[src/rtl/program_sequencer_q11_pkg.sv]
// Shared constants for the Q11 program sequencer: address width, stall-FSM
// encodings, the stall NOP opcodes and the jump-target helper.
package program_sequencer_q11_pkg;

    localparam int PM_AW = 8;

    localparam logic [1:0] ST_IDLE    = 2'd0;
    localparam logic [1:0] ST_HOLD    = 2'd1;
    localparam logic [1:0] ST_RELEASE = 2'd2;

    localparam logic [7:0] NOP_C8 = 8'hC8;
    localparam logic [7:0] NOP_CF = 8'hCF;
    localparam logic [7:0] NOP_D8 = 8'hD8;
    localparam logic [7:0] NOP_DF = 8'hDF;

    // Jumps always land on a 16-byte page boundary.
    function automatic logic [PM_AW-1:0] jmp_target(input logic [3:0] nib);
        return {nib, 4'h0};
    endfunction

endpackage

[src/rtl/program_sequencer_q11_stall_timer.sv]
// Stall FSM plus down-counter: freezes the decoder ir for `len` cycles after a
// trigger, then forces one RELEASE cycle so the stale NOP cannot retrigger.
module stall_timer
    import program_sequencer_q11_pkg::*;
#(
    parameter int CNT_W = 4
) (
    input  logic             clk,
    input  logic             sync_reset,
    input  logic             trig,
    input  logic [CNT_W-1:0] len,
    output logic             count_flag
);

    logic [1:0]       state_q, state_d;
    logic [CNT_W-1:0] cnt_q, cnt_d;
    logic             flag;

    always_comb begin
        state_d = state_q;
        cnt_d   = cnt_q;
        flag    = 1'b0;
        case (state_q)
            ST_IDLE: begin
                if (trig) begin
                    flag    = 1'b1;
                    cnt_d   = len - CNT_W'(1);
                    state_d = (len == CNT_W'(1)) ? ST_RELEASE : ST_HOLD;
                end
            end
            ST_HOLD: begin
                flag  = 1'b1;
                cnt_d = cnt_q - CNT_W'(1);
                if (cnt_q == CNT_W'(1))
                    state_d = ST_RELEASE;
            end
            ST_RELEASE: state_d = ST_IDLE;
            default:    state_d = ST_IDLE;
        endcase
    end

    // Reset aborts a stall immediately, including the flag in the reset cycle.
    assign count_flag = flag & ~sync_reset;

    always_ff @(posedge clk) begin
        if (sync_reset) begin
            state_q <= ST_IDLE;
            cnt_q   <= '0;
        end else begin
            state_q <= state_d;
            cnt_q   <= cnt_d;
        end
    end

endmodule

[src/rtl/program_sequencer_q11.sv]
// Q11 program sequencer: PC register and next-address mux feeding program
// memory, with the stall timer holding both PC and decoder ir during C8/D8 NOPs.
module program_sequencer_q11
    import program_sequencer_q11_pkg::*;
#(
    parameter int SHORT_HOLD = 4,
    parameter int LONG_HOLD  = 8,
    parameter int CNT_W      = 4
) (
    input  logic             clk,
    input  logic             sync_reset,
    input  logic             jmp,
    input  logic             jmp_nz,
    input  logic [3:0]       jmp_addr,
    input  logic             dont_jmp,
    input  logic             NOPC8,
    input  logic             NOPD8,
    output logic [PM_AW-1:0] pm_addr,
    output logic [PM_AW-1:0] pc,
    output logic             count_flag
);

    logic [PM_AW-1:0] pc_q;
    logic [CNT_W-1:0] stall_len;

    // C8 takes priority if the decoder ever flags both.
    assign stall_len = NOPC8 ? CNT_W'(SHORT_HOLD) : CNT_W'(LONG_HOLD);

    stall_timer #(.CNT_W(CNT_W)) u_stall (
        .clk        (clk),
        .sync_reset (sync_reset),
        .trig       (NOPC8 | NOPD8),
        .len        (stall_len),
        .count_flag (count_flag)
    );

    always_comb begin
        if (sync_reset)
            pm_addr = '0;
        else if (count_flag)
            pm_addr = pc_q;
        else if (jmp || (jmp_nz && !dont_jmp))
            pm_addr = jmp_target(jmp_addr);
        else
            pm_addr = pc_q + PM_AW'(1);
    end

    always_ff @(posedge clk) begin
        pc_q <= pm_addr;
    end

    assign pc = pc_q;

endmodule

[config.mk]
export PLATFORM = ihp-sg13g2
export DESIGN_NAME = program_sequencer_q11
export DESIGN_NICKNAME = d
export VERILOG_FILES = /design/src/rtl/program_sequencer_q11_pkg.sv /design/src/rtl/program_sequencer_q11_stall_timer.sv /design/src/rtl/program_sequencer_q11.sv
export SDC_FILE = /design/constraint.sdc
export NUM_CORES = 1
export LEC_CHECK = 0
export ABC_CLOCK_PERIOD_IN_PS = 1600
export BUFFER_PORTS_ARGS = -buffer_cell sg13g2_buf_2
export CORE_MARGIN = 20
export CORE_UTILIZATION = 25
export CTS_CLUSTER_DIAMETER = 150
export DETAILED_ROUTE_END_ITERATION = 16
export PLACE_DENSITY = 0.55
export SKIP_LAST_GASP = 1
export SLEW_MARGIN = 20
export SYNTH_ARGS = -nofsm -noshare
export SYNTH_HDL_FRONTEND = slang
export SYNTH_HIERARCHICAL = 1
export SYNTH_SLANG_ARGS = --single-unit
export TNS_END_PERCENT = 50
[constraint.sdc]
create_clock -name clk -period 1.6 [get_ports clk]
set_clock_uncertainty 0.05 [all_clocks]
set_input_delay 0.08 -clock clk [delete_from_list [all_inputs] [get_ports clk]]
set_output_delay 0.08 -clock clk [all_outputs]
set_load 0.02 [all_outputs]
-- After elaboration in Yosys (flattened, before gate mapping)
Cells that the tools add are included.
- add/sub/neg operators: 3
- multiply operators: 0
- div/mod/pow operators: 0
- $lt $le $gt $ge: 0
- eq/ne operators: 5
- shifts and indexed selects: 0
- mux-type cells: 12
- bitwise operators: 3
- reduce and logical (&&, ||, !) cells: 7
- operators with widths (kind ; count):
    2-to-1 mux 8 bit ; 3
    adder 8 x 1 -> 8 bit (second input constant) ; 1
    == test 4 x 1 -> 1 bit (second input constant) ; 2
    2-to-1 mux 4 bit ; 2
    case mux 4 bit (2 select lines) ; 1
    subtractor 4 x 1 -> 4 bit (second input constant) ; 2
    2-to-1 mux 2 bit ; 3
    != test 2 x 1 -> 1 bit (second input constant) ; 2
    case mux 2 bit (2 select lines) ; 1
    AND reduction 2 bit ; 2
    == test 2 x 1 -> 1 bit (second input constant) ; 1
    logical NOT 2 bit ; 1
    case mux 1 bit (2 select lines) ; 1
    nonzero test 2 bit ; 1
    AND 1 bit ; 1
    logical AND 1 bit ; 1
    logical NOT 1 bit ; 1
    logical OR 1 bit ; 1
    2-to-1 mux 1 bit ; 1
    NOT 1 bit ; 1
    OR 1 bit ; 1
- bits in registers: 14
- latch bits: 0
- bits in writable memories: 0
- bits in read-only memories: 0
- input bits: 11
- output and inout bits: 17
- word-level logic and storage cells: 33
- memories kept: 0

-- Depth between registers and ports, before layout
Gate-level depths: netlist of run 1.
- word-level depth: 6
- mapped depth: 7
- gate-level depth less buffers: 7

-- Hierarchy
Netlist of run 1, hierarchy kept.
- modules (own cells, without submodules) (module ; times used ; cells each ; area each (sq um) ; seq. area each (sq um)):
    program_sequencer_q11 ; 1 ; 56 ; 847.3 ; 391.9
    stall_timer ; 1 ; 50 ; 733.0 ; 293.9

-- Least setup slack after synthesis of run 1
Ideal clock, no wire load.
- kind: reg-to-reg
- start point: register u_stall.state_q[0]
- end point: register pc_q[6], in the netlist pc[6]
- library setup time: 0.207 ns
- arrival time: 1.366 ns
- data required time: 1.343 ns
- slack: -0.023 ns
- cell stages (with the launch flop): 7
- buffers on the path: 0
- period minus slack after synthesis: 1.623 ns
- cells stage by stage: dfrbpq_1 o21ai_1 nor2_1 nand3b_1 nor3_1 nor3_1 nor3_1
- cells in the longest elaborated chain, start to end: 5
- elaborated cells between the ends (all ways): 6
- those cells by class: eq/ne (1); mux (3); bitwise (1); reduce/logical (1)
- ends and longest elaborated chain (item ; line ; source):
    start, declared ; program_sequencer_q11_stall_timer.sv:15 ; logic [1:0] state_q, state_d;
    start signal, assigned ; program_sequencer_q11_stall_timer.sv:50 ; state_q <= state_d;
    == test 2 x 1 -> 1 bit or logical NOT 2 bit (tied branches) ; program_sequencer_q11_stall_timer.sv:23 ; case (state_q)
    case mux 1 bit (2 select lines) (*) ; program_sequencer_q11_stall_timer.sv:23 ;
    AND 1 bit (*) ; program_sequencer_q11_stall_timer.sv:43 ; assign count_flag = flag & ~sync_reset;
    net count_flag ; program_sequencer_q11.sv:20 ; output logic count_flag
    2-to-1 mux 8 bit (*) ; program_sequencer_q11.sv:40 ; else if (count_flag)
    2-to-1 mux 8 bit (*) ; program_sequencer_q11.sv:38 ; if (sync_reset)
    net pm_addr[6] ; program_sequencer_q11.sv:18 ; output logic [PM_AW-1:0] pm_addr,
    end signal, assigned ; program_sequencer_q11.sv:49 ; pc_q <= pm_addr;
    end, declared ; program_sequencer_q11.sv:23 ; logic [PM_AW-1:0] pc_q;
Mark *: on every way through the listed nets, which the timed path passes. The rest lies on a longest branch.
A chain may end at the register's enable or synchronous reset.

-- Final worst setup path of run 1
- start point: register u_stall.state_q[0]
- end point: output port pm_addr[7]
- cells in the longest elaborated chain, start to end: 5
- elaborated cells between the ends (all ways): 6
- those cells by class: eq/ne (1); mux (3); bitwise (1); reduce/logical (1)
- ends and longest elaborated chain (item ; line):
    == test 2 x 1 -> 1 bit or logical NOT 2 bit (tied branches) ; program_sequencer_q11_stall_timer.sv:23
    case mux 1 bit (2 select lines) (*) ; program_sequencer_q11_stall_timer.sv:23
    AND 1 bit (*) ; program_sequencer_q11_stall_timer.sv:43
    2-to-1 mux 8 bit (*) ; program_sequencer_q11.sv:40
    2-to-1 mux 8 bit (*) ; program_sequencer_q11.sv:38
    end, declared ; program_sequencer_q11.sv:18
Mark *: on every way between the ends. The rest lies on a longest branch, timed or not.

==> summary.md, run 1 <==
| Metric | Value |
|---|---|
| Outcome | `completed` |
| Slew HR | `91.7%` |
| Fmax | `693 MHz` |
| Crit path DAT | `approximately 1.3 ns` |
| Row Count | `20` |
| Final core occ | `34.7%` |
| Root buf cell | `buf_4` |
| CP max FO | `6` |
| Largest net degree at the start of global routing | `9` |
| Height of the chip | `120 microns` |
| Max_cap viols | `0` |
| Initial Util | `26.4%` |
| Length in cells of the worst reg-to-reg path | `7` |
| Pwr Total | `867 uW` |
| Global route overflow | `0` |
| Max Slew Vio Count | `0` |
| Hold_ws | `0.0883 ns` |
| Power share of the clock group | `16.5%` |
| CTS clk-pin slew, worst paths | `0.05 ns` |
| Hold depth | `3` |
| Via density | `5.08` |
| Final hold vios | `0` |
| Final worst slack | `0.158 ns` |
| Hold WC Path Type | `input port to flop` |
| Hold endpoint | `pc[4]$_DFF_P_` |
| Synth warn | `4` |
| Inserted Clock Buffers | `3` |
| P per Cell Area | `417 nW/um^2` |
| Starting DRT DRC Count | `66` |
| Setup CP Type | `flop to output pin` |
| RSZ-0062 raised after global routing | `false` |
| Sw Share | `22.9%` |
| Hold_sp | `jmp_addr[0]` |
| Setup TNS | `0 ns` |
| Antenna diodes | `0` |
| Mapped Cells | `106` |
| Vias in the first global route | `879` |
| Remaining DRCs | `0` |
| Initial antenna violation count | `0` |
| Setup-failing EPs final | `0` |
| VDD IR max | `2140 uV` |
| Total GRT Usage | `3.30%` |
| Io pins | `28` |
| RR Endpoint | `pc[7]$_DFF_P_` |
| Total core area | `5990 sq um` |
| Worst skew pair latency | `0.17 ns` |
| Share of cells above drive strength 1 | `23.5%` |
| Syn Std Cell Area | `approximately 1600 sq um` |
| Fin crit period | `1.44 ns` |
| Crit path launch type | `flop` |
| DRT Pass-1 Iters | `4` |
| Worst reg2reg startpoint | `u_stall/state_q[0]$_SDFFE_PP0P_` |
| H-tree depth | `1` |
| Period Utilization, post-route | `90.1%` |
| Die ar. | `roughly 14,000 sq um` |
| Syn avg cell area | `between 10 and 15 sq um` |
| Synthesis-stage register bit count | `14` |
| Crit. End Element | `output pin` |
| Power share of the sequential group | `62.9%` |
| Avg WL per Cell | `20.9 microns` |
| Synth-to-Final Area Change | `31.6%` |
| Hpwl dp | `2860 microns` |
| Tap cells | `0` |
| Final wirelength | `3380 microns` |
| Vias | `823` |
| Reg2Reg Setup Slack | `0.41 ns` |
| Tightest Pin Transition | `0.208 ns` |
| Max-fanout violation count | `0` |
| Power share of the combinational group | `20.6%` |
| CTS Hold Bufs | `0` |
| Port Buffers | `27` |
| Clock Sinks | `14` |
| NetSw | `about 200 uW` |
| LEAKAGE | `roughly 250 nW` |
| Post-Place Worst Slack | `between 0.1 and 0.15 ns` |
| P_int | `roughly 670 uW` |
| First-pass GRT wire length | `5290 microns` |
| Required time of the critical path | `approximately 1.5 ns` |
| Layout Nets | `175` |
| Clk buf depth | `2` |
| Antenna-violating nets left | `0` |
| Post-synthesis sequential area ratio | `43.4%` |
| GPL Wtd Cong | `0.505` |
| CTS tree | `built` |
| Die Width | `120 microns` |
| Distinct cell type count after synthesis | `24` |
==> critical path: stages (launching register included) <==
cell,delay [ns]
dfrbpq_1,0.24
o21ai_1,0.14
nor2_1,0.07
nand3b_1,0.11
buf_4,0.10
nor4_2,0.15
nor3_1,0.09
nor3_2,0.11
buf_2,0.12
==> worst max-delay path by stage <==
stage	start	endpoint	slack, ns	depth (start not counted)
floorplan	u_stall/state_q[0]$_SDFFE_PP0P_	pc[7]$_DFF_P_	-0.02	6
global placement	NOPC8	pm_addr[7]	0.21	9
detailed placement	NOPC8	pm_addr[7]	0.12	9
CTS	u_stall/state_q[0]$_SDFFE_PP0P_	pm_addr[7]	0.07	8
global route	u_stall/state_q[0]$_SDFFE_PP0P_	pm_addr[7]	0.01	8
finish	u_stall/state_q[0]$_SDFFE_PP0P_	pm_addr[7]	0.16	8
==> synth_stat cells (all sizes together) <==
library cell,instances,area share [%]
a221oi,1,0.92
nor2,9,4.1
nor4,5,5.5
xnor2,5,4.6
nand2b,5,3.2
or2,1,0.57
nand2,2,0.92
mux2,2,2.3
and3,3,2.4
a22oi,2,1.4
o21ai,7,4.0
a21oi,8,4.9
inv,11,3.8
tiehi,2,0.92
nand3b,2,1.6
nor2b,4,2.3
nand3,1,0.57
tielo,1,0.46
dfrbpq,14,43
nor3,18,10
and2,3,1.7
==> cell type report <==
cell class | count | area, sq um
fillers | 413 | 3910
multi-input cells | 78 | 827
flip-flops and latches | 14 | 686
repair buffers | 33 | 296
tie cells | 23 | 167
inverters | 11 | 59.9
clock buffers | 3 | 43.5
==> flip-flops by register name, summed over array words and instances (netlist names) <==
signal and count:
u_stall/state_q 2, pc 8, u_stall/cnt_q 4
==> through the flow <==
stage | instances | instance area, sq um
2_1_floorplan | 126 | 1730
3_3_place_gp | 157 | 2010
6_report | 162 | 2080
4_1_cts | 162 | 2070
5_1_grt | 162 | 2080
3_5_place_dp | 157 | 2010
==> cells in the final DEF, fill, tap and decap left out, types with 2 or more instances in the layout <==
cell type,n
a21oi_1,7
nor3_1,16
a22oi_1,2
nor3_2,2
nand2_1,2
nand2b_1,4
inv_1,11
buf_4,4
tielo,9
xnor2_1,5
buf_2,27
nor2b_1,4
tiehi,14
nor4_1,2
o21ai_1,7
nand3b_1,2
and3_1,3
buf_1,5
nor4_2,3
and2_1,3
dfrbpq_1,14
nor2_1,9
mux2_1,2
==> timing repair <==
item                                    in CTS  in global routing
pin swaps                                    0                  1
endpoints found under the setup margin       1                  1
resized for setup                            0                  1
setup buffers                                2                  0
==> per-layer routing <==
layer | track usage [%] | share of wire [%] | routed length (microns) | vias to the layer above
Metal1 | - | - | - | 471
Metal2 | 8.61 | 59 | 1980 | 342
Metal3 | 5.04 | 41 | 1370 | 10
Metal4 | 0 | 0.71 | 24 | 0
Metal5 | 0 | 0 | 0 | -
==> power groups by stage <==
| stage | registers [mW] | clock network, mW | logic (mW) |
|---|---|---|---|
| after global routing | 0.550 | 0.162 | 0.199 |
| after CTS | 0.546 | 0.153 | 0.179 |
| after floorplan | 0.552 | 0 | 0.114 |
| after detailed placement | 0.553 | 0 | 0.177 |
| after global placement | 0.551 | 0 | 0.173 |
| final | 0.545 | 0.143 | 0.179 |
==> kinds of logic (layout without fill, tap and decap cells) <==
logic type | after synthesis | in the layout | share of synthesized area [%]
buffers and inverters | 11 | 47 | 3.79
muxes | 2 | 2 | 2.30
other | 3 | 23 | 1.38
DFF | 14 | 14 | 43.4
and+or+nand+nor | 53 | 53 | 33.3
AOI/OAI and AO/OA | 18 | 18 | 11.2
xor gates and xnor gates | 5 | 5 | 4.59
(Power assumes the default switching activity.)
==> inputs of run 2 (changes only) <==
--- a/config.mk
+++ b/config.mk
@@ -5,7 +5,7 @@
 export SDC_FILE = /design/constraint.sdc
 export NUM_CORES = 1
 export LEC_CHECK = 0
-export ABC_CLOCK_PERIOD_IN_PS = 1600
+export ABC_CLOCK_PERIOD_IN_PS = 1850
 export BUFFER_PORTS_ARGS = -buffer_cell sg13g2_buf_2
 export CORE_MARGIN = 20
 export CORE_UTILIZATION = 25
==> constraint.sdc (replaced) <==
create_clock -name clk -period 1.85 [get_ports clk]
set_clock_uncertainty 0.05 [all_clocks]
set_input_delay 0.0925 -clock clk [delete_from_list [all_inputs] [get_ports clk]]
set_output_delay 0.0925 -clock clk [all_outputs]
set_load 0.02 [all_outputs]
==> run 2 against run 1 <==
Against the previous run:
- die area unchanged
- largest cell class unchanged
- cell count down 2.5%
- critical path type unchanged
- highest routed layer unchanged
- combinational power down 16%
==> summary.md, run 2 (synthesized netlist as in run 1, its figures left out) <==
| Metric | Value |
|---|---|
| Metal2 WL | `1750 microns (was 1980 microns)` |
| GPL Wtd Cong | `0.506 (was 0.505)` |
| NetSw | `170 uW (was 198 uW)` |
| CTS Hold Bufs | `0 (unchanged)` |
| Largest net degree at the start of global routing | `9 (unchanged)` |
| Crit path DAT | `1.50 ns (was 1.31 ns)` |
| Io pins | `28 (unchanged)` |
| Row Count | `20 (unchanged)` |
| Commonest non-fill, non-tap cell in the layout | `buf_2 (unchanged)` |
| Starting DRT DRC Count | `36 (was 66)` |
| Slew HR | `89.6% (was 91.7%)` |
| Max Slew Vio Count | `0 (unchanged)` |
| VDD IR max | `2470 uV (was 2140 uV)` |
| Max_cap viols | `0 (unchanged)` |
| Fillers | `409 (was 413)` |
| Setup TNS | `0 ns (unchanged)` |
| Remaining DRCs | `0 (unchanged)` |
| CTS clk-pin slew, worst paths | `0.05 ns (about the same)` |
| Clock Sinks | `14 (unchanged)` |
| Setup CP Type | `flop to output pin (unchanged)` |
| Largest register FFs | `8 (unchanged)` |
| Setup bufs post-CTS | `0 (was 2)` |
| Antenna-violating nets left | `0 (unchanged)` |
| Root buf cell | `buf_4 (unchanged)` |
| CP max stage cell | `nand3b_1 (was dfrbpq_1)` |
| Avg WL per Cell | `20.1 microns (was 20.9 microns)` |
| Global route overflow | `0 (unchanged)` |
| Height of the chip | `120 microns (unchanged)` |
| Layout Nets | `171 (was 175)` |
| Fmax | `609 MHz` |
| Share of cells above drive strength 1 | `22.2% (was 23.5%)` |
| Post-CTS sizing | `0 (unchanged)` |
| Tap cells | `0 (unchanged)` |
| Total GRT Usage | `3.09% (was 3.30%)` |
| Most used cell along the critical path | `nor3_1` |
| Die Width | `120 microns (unchanged)` |
| WL Metal4 | `23 microns (was 24 microns)` |
| Max-fanout violation count | `0 (unchanged)` |
| RSZ-0062 raised after global routing | `false (unchanged)` |
| Initial Util | `26.4% (unchanged)` |
| H-tree depth | `1 (unchanged)` |
| First-pass GRT wire length | `4920 microns (was 5290 microns)` |
| Fin crit period | `1.64 ns` |
| Crit. End Element | `output pin (unchanged)` |
| Antenna diodes | `0 (unchanged)` |
| Via density | `5.12 (was 5.08)` |
| Total core area | `5990 sq um (unchanged)` |
| Final wirelength | `3180 microns (was 3380 microns)` |
| Vias in the first global route | `828 (was 879)` |
| Sw Share | `22.8% (was 22.9%)` |
| Die ar. | `14,300 sq um (unchanged)` |
| Tightest Pin Transition | `0.261 ns (was 0.208 ns)` |
| Power share of the combinational group | `20.0% (was 20.6%)` |
| Most frequent cells in the layout | `buf_2, nor3_1, dfrbpq_1, tiehi, inv_1 (unchanged)` |
| Critical Path Max Stage Delay | `0.28 ns (was 0.24 ns)` |
| CP max FO | `6 (unchanged)` |
| Placed cells | `155 (was 157)` |
| Hold WC Path Type | `input port to flop (unchanged)` |
| Setup-failing EPs final | `0 (unchanged)` |
| Period Utilization, post-route | `approximately 89%` |
| Outcome | `completed (unchanged)` |
| P_int | `576 uW (was 668 uW)` |
| Hpwl dp | `2660 microns (was 2860 microns)` |
| Cell breakdown of the critical path | `o21ai_1 -> nor2_1 -> nand3b_1 -> nor4_2 -> nor3_1 -> nor3_1 -> buf_2 (was o21ai_1 -> nor2_1 -> nand3b_1 -> buf_4 -> nor4_2 -> nor3_1 -> nor3_2 -> buf_2)` |
| Required time of the critical path | `1.71 ns (was 1.47 ns)` |
| Initial antenna violation count | `0 (unchanged)` |
| Worst skew pair latency | `0.18 ns (was 0.17 ns)` |
| Power share of the sequential group | `63.1% (was 62.9%)` |
| Metal3 wire len | `1410 microns (was 1370 microns)` |
| Port Buffers | `27 (unchanged)` |
| Synth-to-Final Area Change | `28.4% (was 31.6%)` |
| P per Cell Area | `368 nW/um^2 (was 417 nW/um^2)` |
| Final hold vios | `0 (unchanged)` |
| CTS tree | `built (unchanged)` |
| Post-Layout Cell Count | `158 (was 162)` |
| Clk buf depth | `2 (unchanged)` |
| DRT Pass-1 Iters | `4 (unchanged)` |
| LEAKAGE | `253 nW (was 248 nW)` |
| Vias | `809 (was 823)` |
| Power share of the clock group | `16.8% (was 16.5%)` |
| Crit path launch type | `flop (unchanged)` |
| Inserted Clock Buffers | `3 (unchanged)` |
run 2: cell count changes in the layout (fill, tap and decap cells not counted), sizes merged:
cell	previous run	this run
buf	36	32
run 2: area by class of cell:
class / instances / area (sq um) / share of cell area [%]
Clock buffer: 3 / 43.5 / 2.15
Timing Repair Buffer: 29 / 259 / 12.8
Sequential cell: 14 / 686 / 33.8
Multi-Input combinational cell: 78 / 813 / 40.1
Inverter: 11 / 59.9 / 2.95
Tie cell: 23 / 167 / 8.23
run 2: final timing paths:
kind | cells past startpoint | to | from | slack (ns)
worst max register to register | 6 | pc[7]$_DFF_P_ | u_stall/state_q[0]$_SDFFE_PP0P_ | 0.47
worst min-delay path | 2 | pc[5]$_DFF_P_ | sync_reset | 0.07
worst max-delay path | 7 | pm_addr[7] | u_stall/state_q[0]$_SDFFE_PP0P_ | 0.21
worst min register to register | 2 | pc[0]$_DFF_P_ | pc[0]$_DFF_P_ | 0.31
run 2: metal layers:
| metal | track usage, % | share of wire [%] | vias to the layer above |
|---|---|---|---|
| Metal5 | 0 | 0 | - |
| Metal2 | 7.97 | 55 | 347 |
| Metal1 | - | - | 459 |
| Metal4 | 0 | 0.72 | 0 |
| Metal3 | 4.81 | 44 | 3 |
run 2: metrics by stage:
| stage | power [mW] | setup slack, ns | util, % | area [sq um] | hold slack, ns |
|---|---|---|---|---|---|
| finish | 0.746 | 0.208 | 33.9 | 2030 | 0.0679 |
| detailed placement | 0.627 | 0.296 | 33.2 | 1980 | 0.259 |
| global route | 0.778 | 0.0523 | 33.9 | 2030 | 0.0775 |
| floorplan | 0.575 | 0.227 | - | 1730 | 0.0952 |
| global placement | 0.624 | 0.366 | 33.2 | 1980 | 0.256 |
| CTS | 0.752 | 0.168 | 33.9 | 2030 | 0.0689 |
run 2: worst max-delay path, delay by kind of cell (launching register included):
kind / cells / cell delay, ns
AOI/OAI and AO/OA: 1 / 0.14
DFF: 1 / 0.23
and+or+nand+nor: 5 / 0.82
buffers and inverters: 1 / 0.13
run 2: power groups by stage:
stage | clock (mW) | sequential [mW] | combinational [mW]
after CTS | 0.131 | 0.471 | 0.150
after floorplan | 0 | 0.478 | 0.0978
final | 0.126 | 0.471 | 0.150
after detailed placement | 0 | 0.477 | 0.150
after global placement | 0 | 0.476 | 0.148
after global routing | 0.139 | 0.474 | 0.165
==> inputs of run 3 (changes only) <==
--- a/config.mk
+++ b/config.mk
@@ -5,7 +5,7 @@
 export SDC_FILE = /design/constraint.sdc
 export NUM_CORES = 1
 export LEC_CHECK = 0
-export ABC_CLOCK_PERIOD_IN_PS = 1850
+export ABC_CLOCK_PERIOD_IN_PS = 1590
 export BUFFER_PORTS_ARGS = -buffer_cell sg13g2_buf_2
 export CORE_MARGIN = 20
 export CORE_UTILIZATION = 25
==> constraint.sdc (replaced) <==
create_clock -name clk -period 1.59 [get_ports clk]
set_clock_uncertainty 0.05 [all_clocks]
set_input_delay 0.2385 -clock clk [delete_from_list [all_inputs] [get_ports clk]]
set_output_delay 0.2385 -clock clk [all_outputs]
set_load 0.02 [all_outputs]
==> run 3 against run 2 <==
Against the previous run:
- flip-flop and latch count unchanged
- utilization grew 2.6 points
- combinational power grew 29%
- clock power up 20%
- sequential power grew 16%
- count of clock-buffer cells in the layout did not move
- register-to-register slack about the same
- non-clock buffer count increased by 8
- hold slack gained 0.17 ns
- first-iteration DRC count grew 36%
- global-route usage increased by 0.36 points
- die area stayed put
- critical path type is now input port to output pin
- largest power group unchanged
==> summary.md, run 3 (synthesized netlist as in run 1, its figures left out) <==
| Metric | Value |
|---|---|
| Outcome | `completed (unchanged)` |
| GPL Wtd Cong | `0.539 (was 0.506)` |
| Via density | `5.08 (was 5.12)` |
| Final core occ | `36.5% (was 33.9%)` |
| Root buf cell | `buf_4 (unchanged)` |
| Global route overflow | `0 (unchanged)` |
| Inserted Clock Buffers | `3 (unchanged)` |
| Worst reg2reg startpoint | `u_stall/state_q[1]$_SDFFE_PP0P_ (was u_stall/state_q[0]$_SDFFE_PP0P_)` |
| Tap cells | `0 (unchanged)` |
| Fin crit period | `approximately 1.5 ns` |
| Starting DRT DRC Count | `49 (was 36)` |
| Layout Nets | `179 (was 171)` |
| Avg WL per Cell | `20.6 microns (was 20.1 microns)` |
| DRT Pass-1 Iters | `4 (unchanged)` |
| First-pass GRT wire length | `5490 microns (was 4920 microns)` |
| Crit. End Element | `output pin (unchanged)` |
| Fillers | `417 (was 409)` |
| CP max FO | `6 (unchanged)` |
| RSZ-0062 raised after global routing | `true (was false)` |
| P per Cell Area | `407 nW/um^2 (was 368 nW/um^2)` |
| Crit path DAT | `1.26 ns (was 1.50 ns)` |
| Die Width | `120 microns (unchanged)` |
| Final hold vios | `0 (unchanged)` |
| Synth-to-Final Area Change | `38.3% (was 28.4%)` |
| Final wirelength | `3420 microns (was 3180 microns)` |
| Multi-input gate area | `873 sq um (was 813 sq um)` |
| H-tree depth | `1 (unchanged)` |
| Clk buf depth | `2 (unchanged)` |
| Pwr Total | `890 uW (was 746 uW)` |
| Vias in the first global route | `897 (was 828)` |
| Length in cells of the worst reg-to-reg path | `8 (was 6)` |
| Fmax | `~650 MHz` |
| Max_cap viols | `0 (unchanged)` |
| Hold WC Path Type | `input port to flop (unchanged)` |
| VDD IR max | `2800 uV (was 2470 uV)` |
| LEAKAGE | `242 nW (was 253 nW)` |
| Antenna-violating nets left | `0 (unchanged)` |
| Initial antenna violation count | `0 (unchanged)` |
| Slew HR | `90.7% (was 89.6%)` |
| Row Count | `20 (unchanged)` |
| Hold depth | `3 (was 2)` |
| Largest net degree at the start of global routing | `9 (unchanged)` |
| Antenna diodes | `0 (unchanged)` |
| Final worst slack | `0.0457 ns (was 0.208 ns)` |
| Port Buffers | `27 (unchanged)` |
| RR Endpoint | `pc[7]$_DFF_P_ (unchanged)` |
| Hpwl dp | `2840 microns (was 2660 microns)` |
| Hold_sp | `jmp_addr[2] (was sync_reset)` |
| Reg2Reg Setup Slack | `0.47 ns (about the same)` |
| Required time of the critical path | `1.30 ns (was 1.71 ns)` |
| Hold endpoint | `pc[6]$_DFF_P_ (was pc[5]$_DFF_P_)` |
| CTS clk-pin slew, worst paths | `0.05 ns (about the same)` |
| Worst setup startpoint | `NOPC8 (was u_stall/state_q[0]$_SDFFE_PP0P_)` |
| Setup CP Type | `input port to output pin (was flop to output pin)` |
| Initial Util | `26.4% (unchanged)` |
| Height of the chip | `120 microns (unchanged)` |
| Total core area | `5990 sq um (unchanged)` |
| Seq. cell area | `688 sq um (was 686 sq um)` |
| Post-Place Worst Slack | `-0.0213 ns (was 0.296 ns)` |
| Hold_ws | `0.242 ns (was 0.0679 ns)` |
| Most frequent cells in the layout | `buf_2, tiehi, dfrbpq_1 (was buf_2, nor3_1, dfrbpq_1, tiehi, inv_1)` |
| Max-fanout violation count | `0 (unchanged)` |
| Period Utilization, post-route | `97.1%` |
| Largest register FFs | `8 (unchanged)` |
| Io pins | `28 (unchanged)` |
| Vias | `843 (was 809)` |
| Share of cells above drive strength 1 | `28.3% (was 22.2%)` |
| Tightest Pin Transition | `0.232 ns (was 0.261 ns)` |
| Commonest non-fill, non-tap cell in the layout | `buf_2 (unchanged)` |
| CTS tree | `built (unchanged)` |
| Clock Sinks | `14 (unchanged)` |
| Setup-failing EPs final | `0 (unchanged)` |
| Crit path launch type | `input port (was flop)` |
| Total GRT Usage | `3.45% (was 3.09%)` |
| Remaining DRCs | `0 (unchanged)` |
| Max Slew Vio Count | `0 (unchanged)` |
| Worst skew pair latency | `0.18 ns (about the same)` |
| Die ar. | `14,300 sq um (unchanged)` |
run 3: changes by cell type in the layout (fill, tap and decap cells not counted), moves of 2 or more:
cell	before	now
nor3_1	18	11
nor3_2	0	7
buf_1	2	8
buf_8	0	2
run 3: worst max path at each step:
stage / to / cells past startpoint
2_1_floorplan: pm_addr[7] / 7
3_3_place_gp: pm_addr[6] / 10
3_5_place_dp: pm_addr[6] / 10
4_1_cts: pm_addr[4] / 8
5_1_grt: pm_addr[7] / 10
6_report: pm_addr[7] / 10
run 3: power by group:
group          internal (mW)  total, mW  switching, mW
Sequential             0.523      0.546         0.0232
Combinational         0.0886      0.193          0.104
Clock                 0.0700      0.151         0.0807
run 3: worst max-delay path, stage by stage:
cell and delay (ns):
buf_8 0.06, or2_1 0.11, o21ai_1 0.13, nor2_2 0.06, nand3b_1 0.10, buf_4 0.11, nor4_2 0.14, and3_1 0.16
nor3_2 0.04, buf_2 0.10
run 3: repair_timing:
action	CTS	global route
pin swaps	0	5
setup buffers	0	2
gates resized for setup	1	6
setup endpoints to repair	2	6
hold buffers	0	0
run 3: area by class of cell:
cell class                      instances  share of cell area (%)
Tie cell                               23                    7.63
Sequential cell                        14                    31.5
Inverter                               11                    2.74
Clock buffer                            3                    1.99
Timing Repair Buffer                   37                    16.3
Multi-Input combinational cell         78                    39.9
run 3: stage by stage:
| stage | cells | TNS, ns | instance area, sq um |
|---|---|---|---|
| 2_1_floorplan | 126 | -0.411 | 1760 |
| 3_3_place_gp | 161 | 0 | 2070 |
| 3_5_place_dp | 161 | -0.0215 | 2070 |
| 4_1_cts | 164 | -0.0215 | 2120 |
| 5_1_grt | 166 | -0.0962 | 2190 |
| 6_report | 166 | 0 | 2190 |
run 3: per-layer routing:
layer | wire length [microns] | share of wire, % | vias to the layer above | GRT usage, %
Metal1 | - | - | 478 | -
Metal2 | 1840 | 54 | 354 | 8.24
Metal3 | 1550 | 45 | 11 | 5.85
Metal4 | 31 | 0.91 | 0 | 0
Metal5 | 0 | 0 | - | 0
